==> config.mk <==
export PLATFORM = ihp-sg13g2
export DESIGN_NAME = sipo_deser_flat
export DESIGN_NICKNAME = d
export VERILOG_FILES = /design/src/rtl/sipo_deser_if.sv /design/src/rtl/sipo_deser.sv /design/src/flat_wrapper.sv
export SDC_FILE = /design/constraint.sdc
export NUM_CORES = 1
export LEC_CHECK = 0
export BUFFER_PORTS_ARGS = -buffer_cell sg13g2_buf_2
export CORE_AREA = 18 18 81 84
export DETAILED_ROUTE_END_ITERATION = 12
export DIE_AREA = 0 0 99 102
export SYNTH_ARGS = -nofsm -noshare
export SYNTH_HDL_FRONTEND = slang
export SYNTH_SLANG_ARGS = --single-unit
==> constraint.sdc <==
create_clock -name clk -period 1.9 [get_ports clk]
set_input_delay 0.38 -clock clk [delete_from_list [all_inputs] [get_ports clk]]
set_output_delay 0.38 -clock clk [all_outputs]
set_load 0.005 [all_outputs]
==> src/rtl/sipo_deser_if.sv <==
// Word-side and bit-side signals of the serial-in/parallel-out deserialiser.
// Handshake: serial_in is taken on an edge where in_valid=1 (no ready on the
// bit side). A held word moves to the consumer on an edge where par_valid=1
// and par_ready=1; par_valid is registered and never depends on par_ready.
interface sipo_deser_if #(
   parameter int WIDTH = 8
);
   logic             in_valid;
   logic             serial_in;
   logic             par_ready;
   logic             par_valid;
   logic [WIDTH-1:0] parallel_out;

   // Environment side: drives bits and consumes words.
   modport master (
      output in_valid,
      output serial_in,
      output par_ready,
      input  par_valid,
      input  parallel_out
   );

   // Deserialiser side.
   modport slave (
      input  in_valid,
      input  serial_in,
      input  par_ready,
      output par_valid,
      output parallel_out
   );
endinterface

==> src/rtl/sipo_deser.sv <==
// Serial-in/parallel-out deserialiser. A shift stage collects WIDTH bits while
// a separate holding stage presents the last completed word, so shifting never
// stalls on the consumer. A word completing while the holding stage is still
// occupied and not being accepted is dropped and flagged by a one-cycle
// overrun pulse.
module sipo_deser #(
   parameter int WIDTH     = 8,
   parameter bit MSB_FIRST = 1'b1,
   localparam int CW       = $clog2(WIDTH)
) (
   input  logic          clk,
   input  logic          rst,
   input  logic          clear,
   sipo_deser_if.slave   bus,
   output logic [CW-1:0] bit_count,
   output logic          overrun
);

   logic [WIDTH-1:0] sreg;
   logic [WIDTH-1:0] shifted;
   logic             take;
   logic             last_bit;
   logic             complete;
   logic             accept;
   logic             load;
   logic             drop;

   // Next shift-register value if the current bit is taken; also the
   // completed word when this bit finishes one.
   always_comb begin
      shifted = sreg;
      if (MSB_FIRST) begin
         shifted = {sreg[WIDTH-2:0], bus.serial_in};
      end else begin
         shifted = {bus.serial_in, sreg[WIDTH-1:1]};
      end
   end

   // Event decode: a clear swallows any bit on the same edge, so it can
   // never complete a word.
   always_comb begin
      take     = bus.in_valid && !clear;
      last_bit = (bit_count == CW'(WIDTH - 1));
      complete = take && last_bit;
      accept   = bus.par_valid && bus.par_ready;
      load     = complete && (!bus.par_valid || bus.par_ready);
      drop     = complete && bus.par_valid && !bus.par_ready;
   end

   // Shift stage: partial word and its bit count.
   always_ff @(posedge clk or negedge rst) begin
      if (!rst) begin
         sreg      <= '0;
         bit_count <= '0;
      end else if (clear) begin
         sreg      <= '0;
         bit_count <= '0;
      end else if (take) begin
         sreg      <= shifted;
         bit_count <= last_bit ? '0 : bit_count + CW'(1);
      end
   end

   // Holding stage: load on completion when free or being emptied this edge;
   // otherwise an accept empties it.
   always_ff @(posedge clk or negedge rst) begin
      if (!rst) begin
         bus.parallel_out <= '0;
         bus.par_valid    <= 1'b0;
      end else if (load) begin
         bus.parallel_out <= shifted;
         bus.par_valid    <= 1'b1;
      end else if (accept) begin
         bus.par_valid    <= 1'b0;
      end
   end

   // Overrun pulse: high for the cycle after a completed word was dropped.
   always_ff @(posedge clk or negedge rst) begin
      if (!rst) begin
         overrun <= 1'b0;
      end else begin
         overrun <= drop;
      end
   end

endmodule

==> src/flat_wrapper.sv <==
// flat-port wrapper written by rule: the top's interface ports become plain ports
module sipo_deser_flat 
#(
   parameter int WIDTH     = 8,
   parameter bit MSB_FIRST = 1'b1,
   localparam int CW       = $clog2(WIDTH)
)
  (clk, rst, clear, bit_count, overrun, bus_in_valid, bus_serial_in, bus_par_ready, bus_par_valid, bus_parallel_out);
  sipo_deser_if #(.WIDTH(WIDTH)) bus_i ();
  input  logic clk;
  input  logic rst;
  input  logic clear;
  output logic [CW-1:0] bit_count;
  output logic overrun;
  input wire logic [$bits(bus_i.in_valid)-1:0] bus_in_valid;
  input wire logic [$bits(bus_i.serial_in)-1:0] bus_serial_in;
  input wire logic [$bits(bus_i.par_ready)-1:0] bus_par_ready;
  output wire logic [$bits(bus_i.par_valid)-1:0] bus_par_valid;
  output wire logic [$bits(bus_i.parallel_out)-1:0] bus_parallel_out;
  assign bus_i.in_valid = bus_in_valid;
  assign bus_i.serial_in = bus_serial_in;
  assign bus_i.par_ready = bus_par_ready;
  assign bus_par_valid = bus_i.par_valid;
  assign bus_parallel_out = bus_i.parallel_out;
  sipo_deser #(.WIDTH(WIDTH), .MSB_FIRST(MSB_FIRST)) u_core (.clk(clk), .rst(rst), .clear(clear), .bus(bus_i), .bit_count(bit_count), .overrun(overrun));
endmodule
Word-level counts from Yosys, hierarchy flattened
Cells that the tools add are included.
- add/sub/neg operators: 1
- eq/ne operators: 1
- mux-type cells: 7
- reductions and logical operators: 12
- operator list (kind ; number):
    two-way mux 7 bit ; 2
    two-way mux 3 bit ; 3
    logical AND 1 bit ; 6
    nonzero test 2 bit ; 2
    adder 3 x 1 -> 3 bit, second input constant ; 1
    equality test 3 bit, second input constant ; 1
    logical NOT 1 bit ; 3
    two-way mux 1 bit ; 2
    logical OR 1 bit ; 1
- flip-flop bits (word level): 20
- logic and storage cells: 26

Logic depth before layout (Yosys ltp)
Gate-level depths: netlist of run 1.
- word-level depth: 5
- mapped depth: 3

Worst setup path before layout of run 1
Ideal clock, no wire load.
- kind: input-to-reg
- start point: in bus_in_valid
- end point: reg, netlist name u_core.bus.parallel_out[0]
- setup time: 0.122 ns
- arrival: 1.101 ns
- required time: 1.778 ns
- path slack: 0.677 ns
- stages: 3
- buffers on the path: 0
- cell sequence: nand3_1 > nor4_2 > mux2_1
- cells in the longest elaborated chain, start to end: 3
- ends and longest elaborated chain (item ; line ; source):
    from (decl) ; flat_wrapper.sv:15 ; input wire logic [$bits(bus_i.in_valid)-1:0] bus_in_valid;
    logical AND 1 bit ; sipo_deser.sv:42 ; take = bus.in_valid && !clear;
    logical AND 1 bit ; sipo_deser.sv:44 ; complete = take && last_bit;
    logical AND 1 bit ; sipo_deser.sv:46 ; load = complete && (!bus.par_valid || bus.par_ready);
No other way between the ends.
A chain may end at the register's enable or synchronous reset.

Worst setup path in the final report of run 1
- start point: in bus_in_valid
- end point: reg, netlist name u_core.bus.parallel_out[3]
- cells in the longest elaborated chain, start to end: 3
- ends and longest elaborated chain (item ; line):
    logical AND 1 bit ; sipo_deser.sv:42
    logical AND 1 bit ; sipo_deser.sv:44
    logical AND 1 bit ; sipo_deser.sv:46
No other way between the ends.

==> metrics.md, run 1 <==
| Metric | Value |
|---|---|
| Count of pins over their slew limit | `0` |
| Bufs on Longest Clock Path | `2` |
| Clock sink count | `20` |
| Critical Path RT | `1980 ps` |
| DRT Metal2 WL | `1.30 mm` |
| Post-layout min period | `1220 ps` |
| Antenna cells | `0` |
| Largest family of logic cells by synthesized area | `simple AND/OR/NAND/NOR gates` |
| Row cnt | `17` |
| Routed wl Metal4 | `2 µm` |
| Die ar. | `10100 µm²` |
| Avg Cell Area, Syn | `22.3 µm²` |
| Worst path arrival time | `1300 ps` |
| Pleak | `151 nW` |
| Number of H-tree levels | `2` |
| Xor/xnor share of the synthesized area | `2.96%` |
| Share of the synthesized area in the top cell type | `66.6%` |
| Tap cell count | `0` |
| Design Area, Final | `1700 µm²` |
| Final setup vio count | `0` |
| Yosys warns | `1` |
| Worst slew pin tran | `487 ps` |
| RSZ-0062 raised after global routing | `no` |
| Cell Area, Synth | `1470 µm²` |
| Tcrit/Tclk final | `64.3%` |
| Port buffer count | `18` |
| WL Metal3 | `948 µm` |
| Initial core utilization | `36.7%` |
| Highest metal used | `Metal4` |
| Reg-to-reg setup timing slack | `690 ps` |
| Drt wl/cell | `24.4 µm` |
| Final #Nets | `100` |
| Simple-gate share of the synthesized area | `14.9%` |
| Area growth from synthesis to layout | `15.8%` |
| Cells after DPL | `87` |
| Max cap viols | `0` |
| Yosys reg bits | `20` |
| Routability cong. | `0.479` |
| CTS tree | `done` |
| Setup CP Type | `input port to flip-flop` |
| Synth top area cells | `dfrbpq_1 67%, mux2_1 9.9%, nand2b_1 4.9%, nand2_1 4.4%, a21oi_1 4.3%` |
| Maximum vdd drop | `2.44 mV` |
| Part of the Yosys area used for sequential elements | `66.6%` |
| Status | `finished clean` |
| # Post-CTS Setup Buffers | `0` |
| Finished Layout Cells | `92` |
| CP cell instances | `buf_2 -> nand3_1 -> nor4_2 -> mux2_1` |
| DP Wirelength | `1.72 mm` |
| Root Buffer | `buf_2` |
| Grt total ovfl | `0` |
| Tightest Hold Check Type | `flip-flop to flip-flop` |
| Vias | `504` |
| Worst Setup Start Kind | `input port` |
| Synth unique cells | `14` |
| FMAX | `818 MHz` |
| Slew margin rel. | `80.6%` |
| CP Max Fanout | `8` |
| Synth area leader | `dfrbpq_1` |
| Drt pass-1 iters | `3` |
| Max-fanout violation count | `0` |
| Hold_buf cts | `0` |
| Final WL | `2.25 mm` |
| CTS Buf Count | `5` |
| Compound-Gate Fraction of Synth Area | `4.32%` |
| Max incr delay on CP | `450 ps` |
| Synthesized Nets | `72` |
| Post-DR vias/cell | `5.48` |
| Global-route wire length before repair | `3.71 mm` |
| Post-cts resize count | `0` |
| Initial antenna violation count | `0` |
| Hold_ws | `309 ps` |
| Vias in the first global route | `599` |
| Post-synthesis mux area share | `9.86%` |
| Worst-path clk slew | `60 ps` |
| Core Footprint | `4010 µm²` |
| Layout cell share with drive strength beyond 1 | `27.2%` |
| Clk_skew | `7.22 ps` |
| Placed cell area | `1660 µm²` |
| Post-route ant nets | `0` |
| P per Cell Area | `435 nW/µm²` |
| Final hold violations | `0` |
| DIE HEIGHT | `102 µm` |
| Die X | `99 µm` |
| DRC viols | `0` |
| Cells after Synth | `66` |
| Crit end category | `flip-flop` |
| Worst-Skew Late Latency | `200 ps` |
| Tot GR Track Use | `3.74%` |
| CP max stage cell | `nor4_2` |
| Largest net degree at the start of global routing | `9` |
| Total I/O pin count | `19` |
| Final TNS setup | `0 ps` |
| Iteration-0 DRC Markers | `29` |
layout make-up:
class	instances	area [µm²]
Fill cell	246	2310
Sequential cell	20	980
Multi-Input combinational cell	43	472
Timing Repair Buffer	23	201
Clock buffer	5	45.4
Inverter	1	5.44
stage by stage:
stage / power (mW) / util (%) / setup slack (ps)
finish: 0.741 / 42.5 / 677
CTS: 0.747 / 42.5 / 663
global placement: 0.614 / 41.4 / 465
detailed placement: 0.616 / 41.4 / 448
floorplan: 0.598 / - / 677
global route: 0.768 / 42.5 / 577
cell usage after synthesis:
| cell | count |
|---|---|
| buf_1 | 2 |
| nand2_1 | 9 |
| a21oi_1 | 7 |
| nor2b_1 | 1 |
| nand2b_1 | 8 |
| nor4_2 | 1 |
| inv_1 | 1 |
| xnor2_1 | 2 |
| mux2_1 | 8 |
| nand3_1 | 1 |
| dfrbpq_1 | 20 |
| nor2_1 | 4 |
| or3_1 | 1 |
| xor2_1 | 1 |
metal layers:
layer / vias up / global-route usage [%]
Metal4: 0 / 0
Metal2: 215 / 10.2
Metal1: 287 / -
Metal3: 2 / 5.31
Metal5: - / 0
critical path, delay by kind of cell:
kind | cells | cell delay [ps]
buf+inv | 1 | 70
simple gates | 2 | 600
mux | 1 | 250
placed cells by master, fill, tap and decap left out:
cell / count
nand2b_1: 8
xnor2_1: 2
nand3_1: 1
mux2_1: 8
or3_1: 1
a21oi_1: 7
buf_1: 4
buf_2: 24
dfrbpq_1: 20
nand2_1: 9
nor2_1: 4
nor4_2: 1
xor2_1: 1
inv_1: 1
nor2b_1: 1
state kept, by name, summed over array words and instances (netlist names):
name	count
u_core.overrun	1
u_core.bus.par_valid	1
u_core.bit_count	3
u_core.bus.parallel_out	8
u_core.sreg	7
power by group:
group	switching [mW]	total [mW]	internal (mW)
sequential	0.00368	0.578	0.574
clock	0.0830	0.135	0.0522
combinational	0.0154	0.0283	0.0129
total	0.102	0.741	0.639
final timing paths:
path	from	end	depth (start not counted)
worst max register to register	u_core.bit_count[1]$_DFFE_PN0P_	u_core.bus.parallel_out[3]$_DFFE_PN0P_	3
max in group asynchronous	rst	u_core.bus.parallel_out[5]$_DFFE_PN0P_	3
worst min-delay path	u_core.bus.par_valid$_DFFE_PN0P_	u_core.overrun$_DFF_PN0_	2
worst max-delay path	bus_in_valid	u_core.bus.parallel_out[3]$_DFFE_PN0P_	4
min in group asynchronous	rst	u_core.bit_count[2]$_DFFE_PN0P_	1
worst min register to register	u_core.bus.par_valid$_DFFE_PN0P_	u_core.overrun$_DFF_PN0_	2
kinds of logic after synthesis:
family / count (synthesis)
AOI/OAI and AO/OA: 7
xor gates and xnor gates: 3
buffers and inverters: 3
DFF: 20
muxes: 8
and+or+nand+nor: 25
Note: power is estimated with default switching activity, not from simulation.
==> run 2, diff against run 1 <==
==> constraint.sdc (replaced) <==
create_clock -name clk -period 1.1 [get_ports clk]
set_input_delay 0.22 -clock clk [delete_from_list [all_inputs] [get_ports clk]]
set_output_delay 0.22 -clock clk [all_outputs]
set_load 0.005 [all_outputs]
==> run 2 against run 1 <==
Net effect: total power rose by 72%; clock-buffer cell count unchanged; non-clock buffer count increased by 4; sequential power increased by 73%; global-route usage fell by 0.23 points; worst hold slack lost 110 ps; clock skew decreased by 4.7 ps; critical path depth is the same; combinational power grew 77%; register-to-register slack got worse by 510 ps; critical path type is now flip-flop to flip-flop; largest cell class unchanged; highest routed layer unchanged.
==> metrics.md, run 2 (synthesis gave the netlist of run 1 again) <==
| Metric | Value |
|---|---|
| Status | `finished clean` |
| Layout cell share with drive strength beyond 1 | `26.0%` |
| Final setup vio count | `0` |
| Number of H-tree levels | `2` |
| DRC viols | `0` |
| DRT Metal2 WL | `1.22 mm` |
| Die ar. | `10100 µm²` |
| Core Footprint | `4010 µm²` |
| Grt total ovfl | `0` |
| Tap cell count | `0` |
| Maximum vdd drop | `2.47 mV` |
| Worst hold start | `clear` |
| Largest net degree at the start of global routing | `9` |
| Post-route ant nets | `0` |
| Clk_skew | `2.50 ps` |
| Root Buffer | `buf_2` |
| Placed cell area | `1690 µm²` |
| Routed wl Metal4 | `18 µm` |
| Largest registers | `u_core.bus.parallel_out: 8 flops, u_core.sreg: 7 flops, u_core.bit_count: 3 flops` |
| Reg2reg end | `u_core.bus.parallel_out[5]$_DFFE_PN0P_` |
| Area growth from synthesis to layout | `18.1%` |
| Setup CP Type | `flip-flop to flip-flop` |
| Worst r2r src | `u_core.bit_count[1]$_DFFE_PN0P_` |
| Slew margin rel. | `92.6%` |
| DP Wirelength | `1.77 mm` |
| Initial antenna violation count | `0` |
| Routability cong. | `0.478` |
| CP max stage cell | `dfrbpq_1` |
| Global-route wire length before repair | `3.62 mm` |
| Tot GR Track Use | `3.51%` |
| Pleak | `147 nW` |
| Worst Setup Start Kind | `flip-flop` |
| Drt pass-1 iters | `4` |
| Most frequent cells in the layout | `23 x buf_2, 20 x dfrbpq_1, 9 x nand2_1` |
| Row cnt | `17` |
| Final hold violations | `0` |
| Max-fanout violation count | `0` |
| Tcrit/Tclk final | `83.9%` |
| Total I/O pin count | `19` |
| Iteration-0 DRC Markers | `54` |
| Psw | `173 µW` |
| Int Power | `1.10 mW` |
| Vias in the first global route | `576` |
| Drt wl/cell | `22.9 µm` |
| Die X | `99 µm` |
| Max cap viols | `0` |
| CTS tree | `done` |
| Commonest non-fill, non-tap cell in the layout | `buf_2` |
| P per Cell Area | `735 nW/µm²` |
| Post-cts resize count | `0` |
| Final TNS setup | `0 ps` |
| Place WS | `122 ps` |
| Bufs on Longest Clock Path | `2` |
| CP cell instances | `nand3_1 -> nor4_2 -> buf_4 -> mux2_1` |
| Hold EP | `u_core.sreg[0]$_DFFE_PN0P_` |
| Worst path arrival time | `1000 ps` |
| DIE HEIGHT | `102 µm` |
| Logic pwr share | `3.9%` |
| Vias | `515` |
| Worst-path clk slew | `50 ps` |
| Switch share | `13.5%` |
| FMAX | `1080 MHz` |
| WL Metal3 | `957 µm` |
| CTS Buf Count | `5` |
| Largest Register | `u_core.bus.parallel_out` |
| Post-DR vias/cell | `5.36` |
| Final #Nets | `104` |
| RSZ-0062 raised after global routing | `no` |
| Worst-Skew Late Latency | `180 ps` |
| Fillers | `249` |
| Design Area, Final | `1740 µm²` |
| Post-layout min period | `923 ps` |
| Count of pins over their slew limit | `0` |
| Max reg flops | `8` |
| Tightest Hold Check Type | `input port to flip-flop` |
| Reg power frac | `78.1%` |
| Crit end category | `flip-flop` |
| Max incr delay on CP | `220 ps` |
| Port buffer count | `18` |
| Worst slew pin tran | `185 ps` |
| Worst Hold Path Cells | `2` |
| Reg2Reg Depth | `4` |
| Critical Path RT | `1170 ps` |
| Setup ws final | `177 ps` |
| Reg-to-reg setup timing slack | `180 ps` |
| CP Max Fanout | `8` |
| Final Core Density | `43.3%` |
| Clock sink count | `20` |
| # Post-CTS Setup Buffers | `0` |
| Hold_buf cts | `0` |
| Antenna cells | `0` |
| Final WL | `2.20 mm` |
| Initial core utilization | `36.7%` |
| Clock share of power | `18.0%` |
run 2: cell types whose count changed in the layout (fill, tap and decap cells not counted):
cell   before  now
buf_1       4    8
buf_2      24   23
buf_4       0    1
run 2: per-layer routing:
metal	track usage [%]	part of all wire [%]	vias up
Metal1	-	-	295
Metal2	8.79	56	216
Metal3	5.57	43	4
Metal4	0	0.82	0
Metal5	0	0	-
run 2: critical path: cells and delay by family (launching register included):
family                 cells  cell delay (ps)
DFF                        1              220
muxes                      1              160
and+or+nand+nor            2              270
buffers and inverters      1              160
run 2: area by class of cell:
type / count / area [µm²] / area share [%]
flip-flops and latches: 20 / 980 / 56.4
multi-input cells: 43 / 472 / 27.1
repair buffers: 27 / 236 / 13.6
clock buffers: 5 / 45.4 / 2.61
inverters: 1 / 5.44 / 0.313
run 2: worst max-delay path by stage:
| stage | start | endpoint | cells after the start |
|---|---|---|---|
| floorplan | bus_in_valid | u_core.bus.parallel_out[0]$_DFFE_PN0P_ | 3 |
| global placement | bus_in_valid | u_core.bus.parallel_out[3]$_DFFE_PN0P_ | 5 |
| detailed placement | bus_in_valid | u_core.bus.parallel_out[1]$_DFFE_PN0P_ | 5 |
| CTS | u_core.bit_count[1]$_DFFE_PN0P_ | u_core.bus.parallel_out[5]$_DFFE_PN0P_ | 4 |
| global route | u_core.bit_count[1]$_DFFE_PN0P_ | u_core.bus.parallel_out[7]$_DFFE_PN0P_ | 4 |
| finish | u_core.bit_count[1]$_DFFE_PN0P_ | u_core.bus.parallel_out[5]$_DFFE_PN0P_ | 4 |
run 2: through the flow:
step	hold slack, ps	total power, mW	cells
2_1_floorplan	282	1.03	66
3_3_place_gp	288	1.06	91
3_5_place_dp	294	1.06	91
4_1_cts	190	1.28	96
5_1_grt	178	1.32	96
6_report	196	1.28	96
run 2: power by group through the flow:
stage	logic, mW	registers, mW	clock network [mW]
floorplan	0.0199	1.01	0
global placement	0.0494	1.01	0
detailed placement	0.0505	1.01	0
CTS	0.0505	0.997	0.235
global route	0.0562	0.996	0.265
finish	0.0500	0.998	0.230
==> run 3, diff against run 2 <==
--- a/config.mk
+++ b/config.mk
@@ -5,6 +5,7 @@
 export SDC_FILE = /design/constraint.sdc
 export NUM_CORES = 1
 export LEC_CHECK = 0
+export ABC_AREA = 1
 export BUFFER_PORTS_ARGS = -buffer_cell sg13g2_buf_2
 export CORE_AREA = 18 18 81 84
 export DETAILED_ROUTE_END_ITERATION = 12
==> constraint.sdc (replaced) <==
create_clock -name clk -period 0.9 [get_ports clk]
set_input_delay 0.18 -clock clk [delete_from_list [all_inputs] [get_ports clk]]
set_output_delay 0.18 -clock clk [all_outputs]
set_load 0.005 [all_outputs]
==> run 3 against run 2 <==
Net effect: sequential share of layout area fell by 3.6 points; setup slack worse by 86 ps; die area did not move; design area increased by 7.2%; critical endpoint is now u_core.bus.parallel_out[6]$_DFFE_PN0P_; clock-buffer cell count unchanged; maximum frequency increased by 14%; flip-flop and latch count unchanged.
==> metrics.md, run 3 <==
| Metric | Value |
|---|---|
| Fillers | `253` |
| Worst-path clk slew | `60 ps` |
| Tot GR Track Use | `4.08%` |
| Worst r2r src | `u_core.bit_count[2]$_DFFE_PN0P_` |
| Max-fanout violation count | `0` |
| Setup ws final | `91.8 ps` |
| Tap cell count | `0` |
| CP endpoint | `u_core.bus.parallel_out[6]$_DFFE_PN0P_` |
| Layout cell share with drive strength beyond 1 | `26.0%` |
| Antenna cells | `0` |
| Tcrit/Tclk final | `89.8%` |
| Maximum vdd drop | `5.36 mV` |
| Die X | `99 µm` |
| Vias in the first global route | `700` |
| Setup CP Type | `flip-flop to flip-flop` |
| Post-route ant nets | `0` |
| Pleak | `140 nW` |
| Largest registers | `u_core.bus.parallel_out: 8 flops, u_core.sreg: 7 flops, u_core.bit_count: 3 flops` |
| Max cap viols | `0` |
| Synthesized Nets | `97` |
| Finished Layout Cells | `127` |
| Critical Path RT | `970 ps` |
| Worst slew pin tran | `171 ps` |
| Post-DR vias/cell | `5.43` |
| DP Wirelength | `2.02 mm` |
| Vias | `690` |
| Worst-Skew Late Latency | `190 ps` |
| Max reg flops | `8` |
| Hold_ws | `133 ps` |
| Clock sink count | `20` |
| Final Core Density | `46.5%` |
| Final TNS setup | `0 ps` |
| Cells after Synth | `91` |
| Drt pass-1 iters | `4` |
| DRC viols | `0` |
| Reg2reg end | `u_core.bus.parallel_out[6]$_DFFE_PN0P_` |
| Yosys reg bits | `20` |
| Largest net degree at the start of global routing | `9` |
| Status | `finished clean` |
| Worst Setup Start Kind | `flip-flop` |
| Design Area, Final | `1860 µm²` |
| Largest Register | `u_core.bus.parallel_out` |
| CP Max Fanout | `6` |
| Synth area leader | `dfrbpq_1` |
| Part of the Yosys area used for sequential elements | `62.2%` |
| Cell Area, Synth | `1570 µm²` |
| Final hold violations | `0` |
| Port buffer count | `18` |
| Commonest non-fill, non-tap cell in the layout | `nand2_1` |
| Area growth from synthesis to layout | `18.3%` |
| FMAX | `1240 MHz` |
| Final setup vio count | `0` |
| Core Footprint | `4010 µm²` |
| Share of the synthesized area in the top cell type | `62.2%` |
| Cells after DPL | `118` |
| Iteration-0 DRC Markers | `43` |
| CTS Buf Count | `5` |
| Number of H-tree levels | `2` |
| Place WS | `39.3 ps` |
| Initial antenna violation count | `0` |
| Final WL | `2.66 mm` |
| Synth Flop Type | `dfrbpq_1` |
| Root Buffer | `buf_2` |
| Avg Cell Area, Syn | `17.3 µm²` |
| Bufs on Longest Clock Path | `2` |
| Crit end category | `flip-flop` |
| Initial core utilization | `39.3%` |
| Row cnt | `17` |
| Setup crit start | `u_core.bit_count[2]$_DFFE_PN0P_` |
| Count of pins over their slew limit | `0` |
| Hold_buf cts | `0` |
| Most frequent cells in the layout | `27 x nand2_1, 26 x buf_2, 18 x dfrbpq_1` |
| Worst path arrival time | `880 ps` |
| Global-route wire length before repair | `4.27 mm` |
| CTS tree | `done` |
| Routability cong. | `0.455` |
| Clk_skew | `5.60 ps` |
| Pwr Total | `1.57 mW` |
| Total I/O pin count | `19` |
| Final #Nets | `135` |
| Drt wl/cell | `20.9 µm` |
| Reg-to-reg setup timing slack | `90 ps` |
| Reg2Reg Depth | `5` |
| Synth unique cells | `15` |
| Slew margin rel. | `93.2%` |
| P per Cell Area | `842 nW/µm²` |
| Tightest Hold Check Type | `input port to flip-flop` |
| Most common cell in the netlist | `nand2_1` |
| DIE HEIGHT | `102 µm` |
| Grt total ovfl | `0` |
| Synth top area cells | `dfrbpq_1 62%, nand2_1 12%, o21ai_1 5.8%, nand4_1 5.5%, inv_1 4.1%` |
| Die ar. | `10100 µm²` |
| Most frequent cells after synthesis | `27 x nand2_1, 20 x dfrbpq_1, 12 x inv_1, 10 x o21ai_1, 8 x nand4_1` |
| Post-layout min period | `808 ps` |
| Yosys warns | `1` |
| Placed cell area | `1790 µm²` |
## run 3: cell count changes in the layout (fill, tap and decap cells not counted), moves of 3 or more
cell,change
nand2_1,+18
inv_1,+11
o21ai_1,+10
mux2_1,-8
nand2b_1,-8
nand4_1,+8
a21oi_1,-7
buf_1,+5
buf_2,+3
nand3_1,+3
nor2_1,-3
## run 3: cells by family (layout without fill, tap and decap cells)
logic type	Yosys count	in the layout	share of synthesized area (%)
DFF	20	20	62.2
AOI/OAI and AO/OA	10	10	5.76
buffers and inverters	16	52	7.72
and+or+nand+nor	45	45	24.3
## run 3: layout make-up
class / instances / area (µm²) / area share, %
clock buffers: 5 / 45.4 / 2.43
inverters: 13 / 76.2 / 4.09
multi-input cells: 55 / 474 / 25.4
flip-flops and latches: 20 / 983 / 52.8
repair buffers: 34 / 285 / 15.3
## run 3: worst min path at each step
stage                                      startpoint                                endpoint  slack, ps  depth (start not counted)
6_report                                        clear                u_core.overrun$_DFF_PN0_        130                          2
5_1_grt                                         clear                u_core.overrun$_DFF_PN0_        110                          2
4_1_cts                                         clear                u_core.overrun$_DFF_PN0_        120                          2
3_5_place_dp   u_core.bus.parallel_out[2]$_DFFE_PN0P_  u_core.bus.parallel_out[2]$_DFFE_PN0P_        280                          2
3_3_place_gp   u_core.bus.parallel_out[2]$_DFFE_PN0P_  u_core.bus.parallel_out[2]$_DFFE_PN0P_        280                          2
2_1_floorplan                                   clear                u_core.overrun$_DFF_PN0_        240                          1
## run 3: where the power goes
part | internal (mW) | switching [mW] | total [mW]
clock | 0.110 | 0.175 | 0.286
combinational | 0.0235 | 0.0400 | 0.0635
sequential | 1.21 | 0.00764 | 1.22
## run 3: what timing repair did
item,in CTS,in global routing
resized for setup,0,2
endpoints found under the setup margin,0,9
setup buffers,0,4
hold endpoints to repair,0,0
## run 3: layer usage
layer | part of all wire [%] | GRT usage, % | up-vias | wire length [µm]
Metal1 | - | - | 383 | -
Metal4 | 3.3 | 0.235 | 0 | 88
Metal5 | 0 | 0 | - | 0
Metal3 | 39 | 5.65 | 17 | 1050
Metal2 | 57 | 11.0 | 290 | 1520
## run 3: worst max-delay path, cell delays in order, from the launching register on
cell      delay [ps]
dfrbpq_1         230
nor2b_2          160
nand3_1          110
buf_2            120
nand2_1           40
nand2_1           40
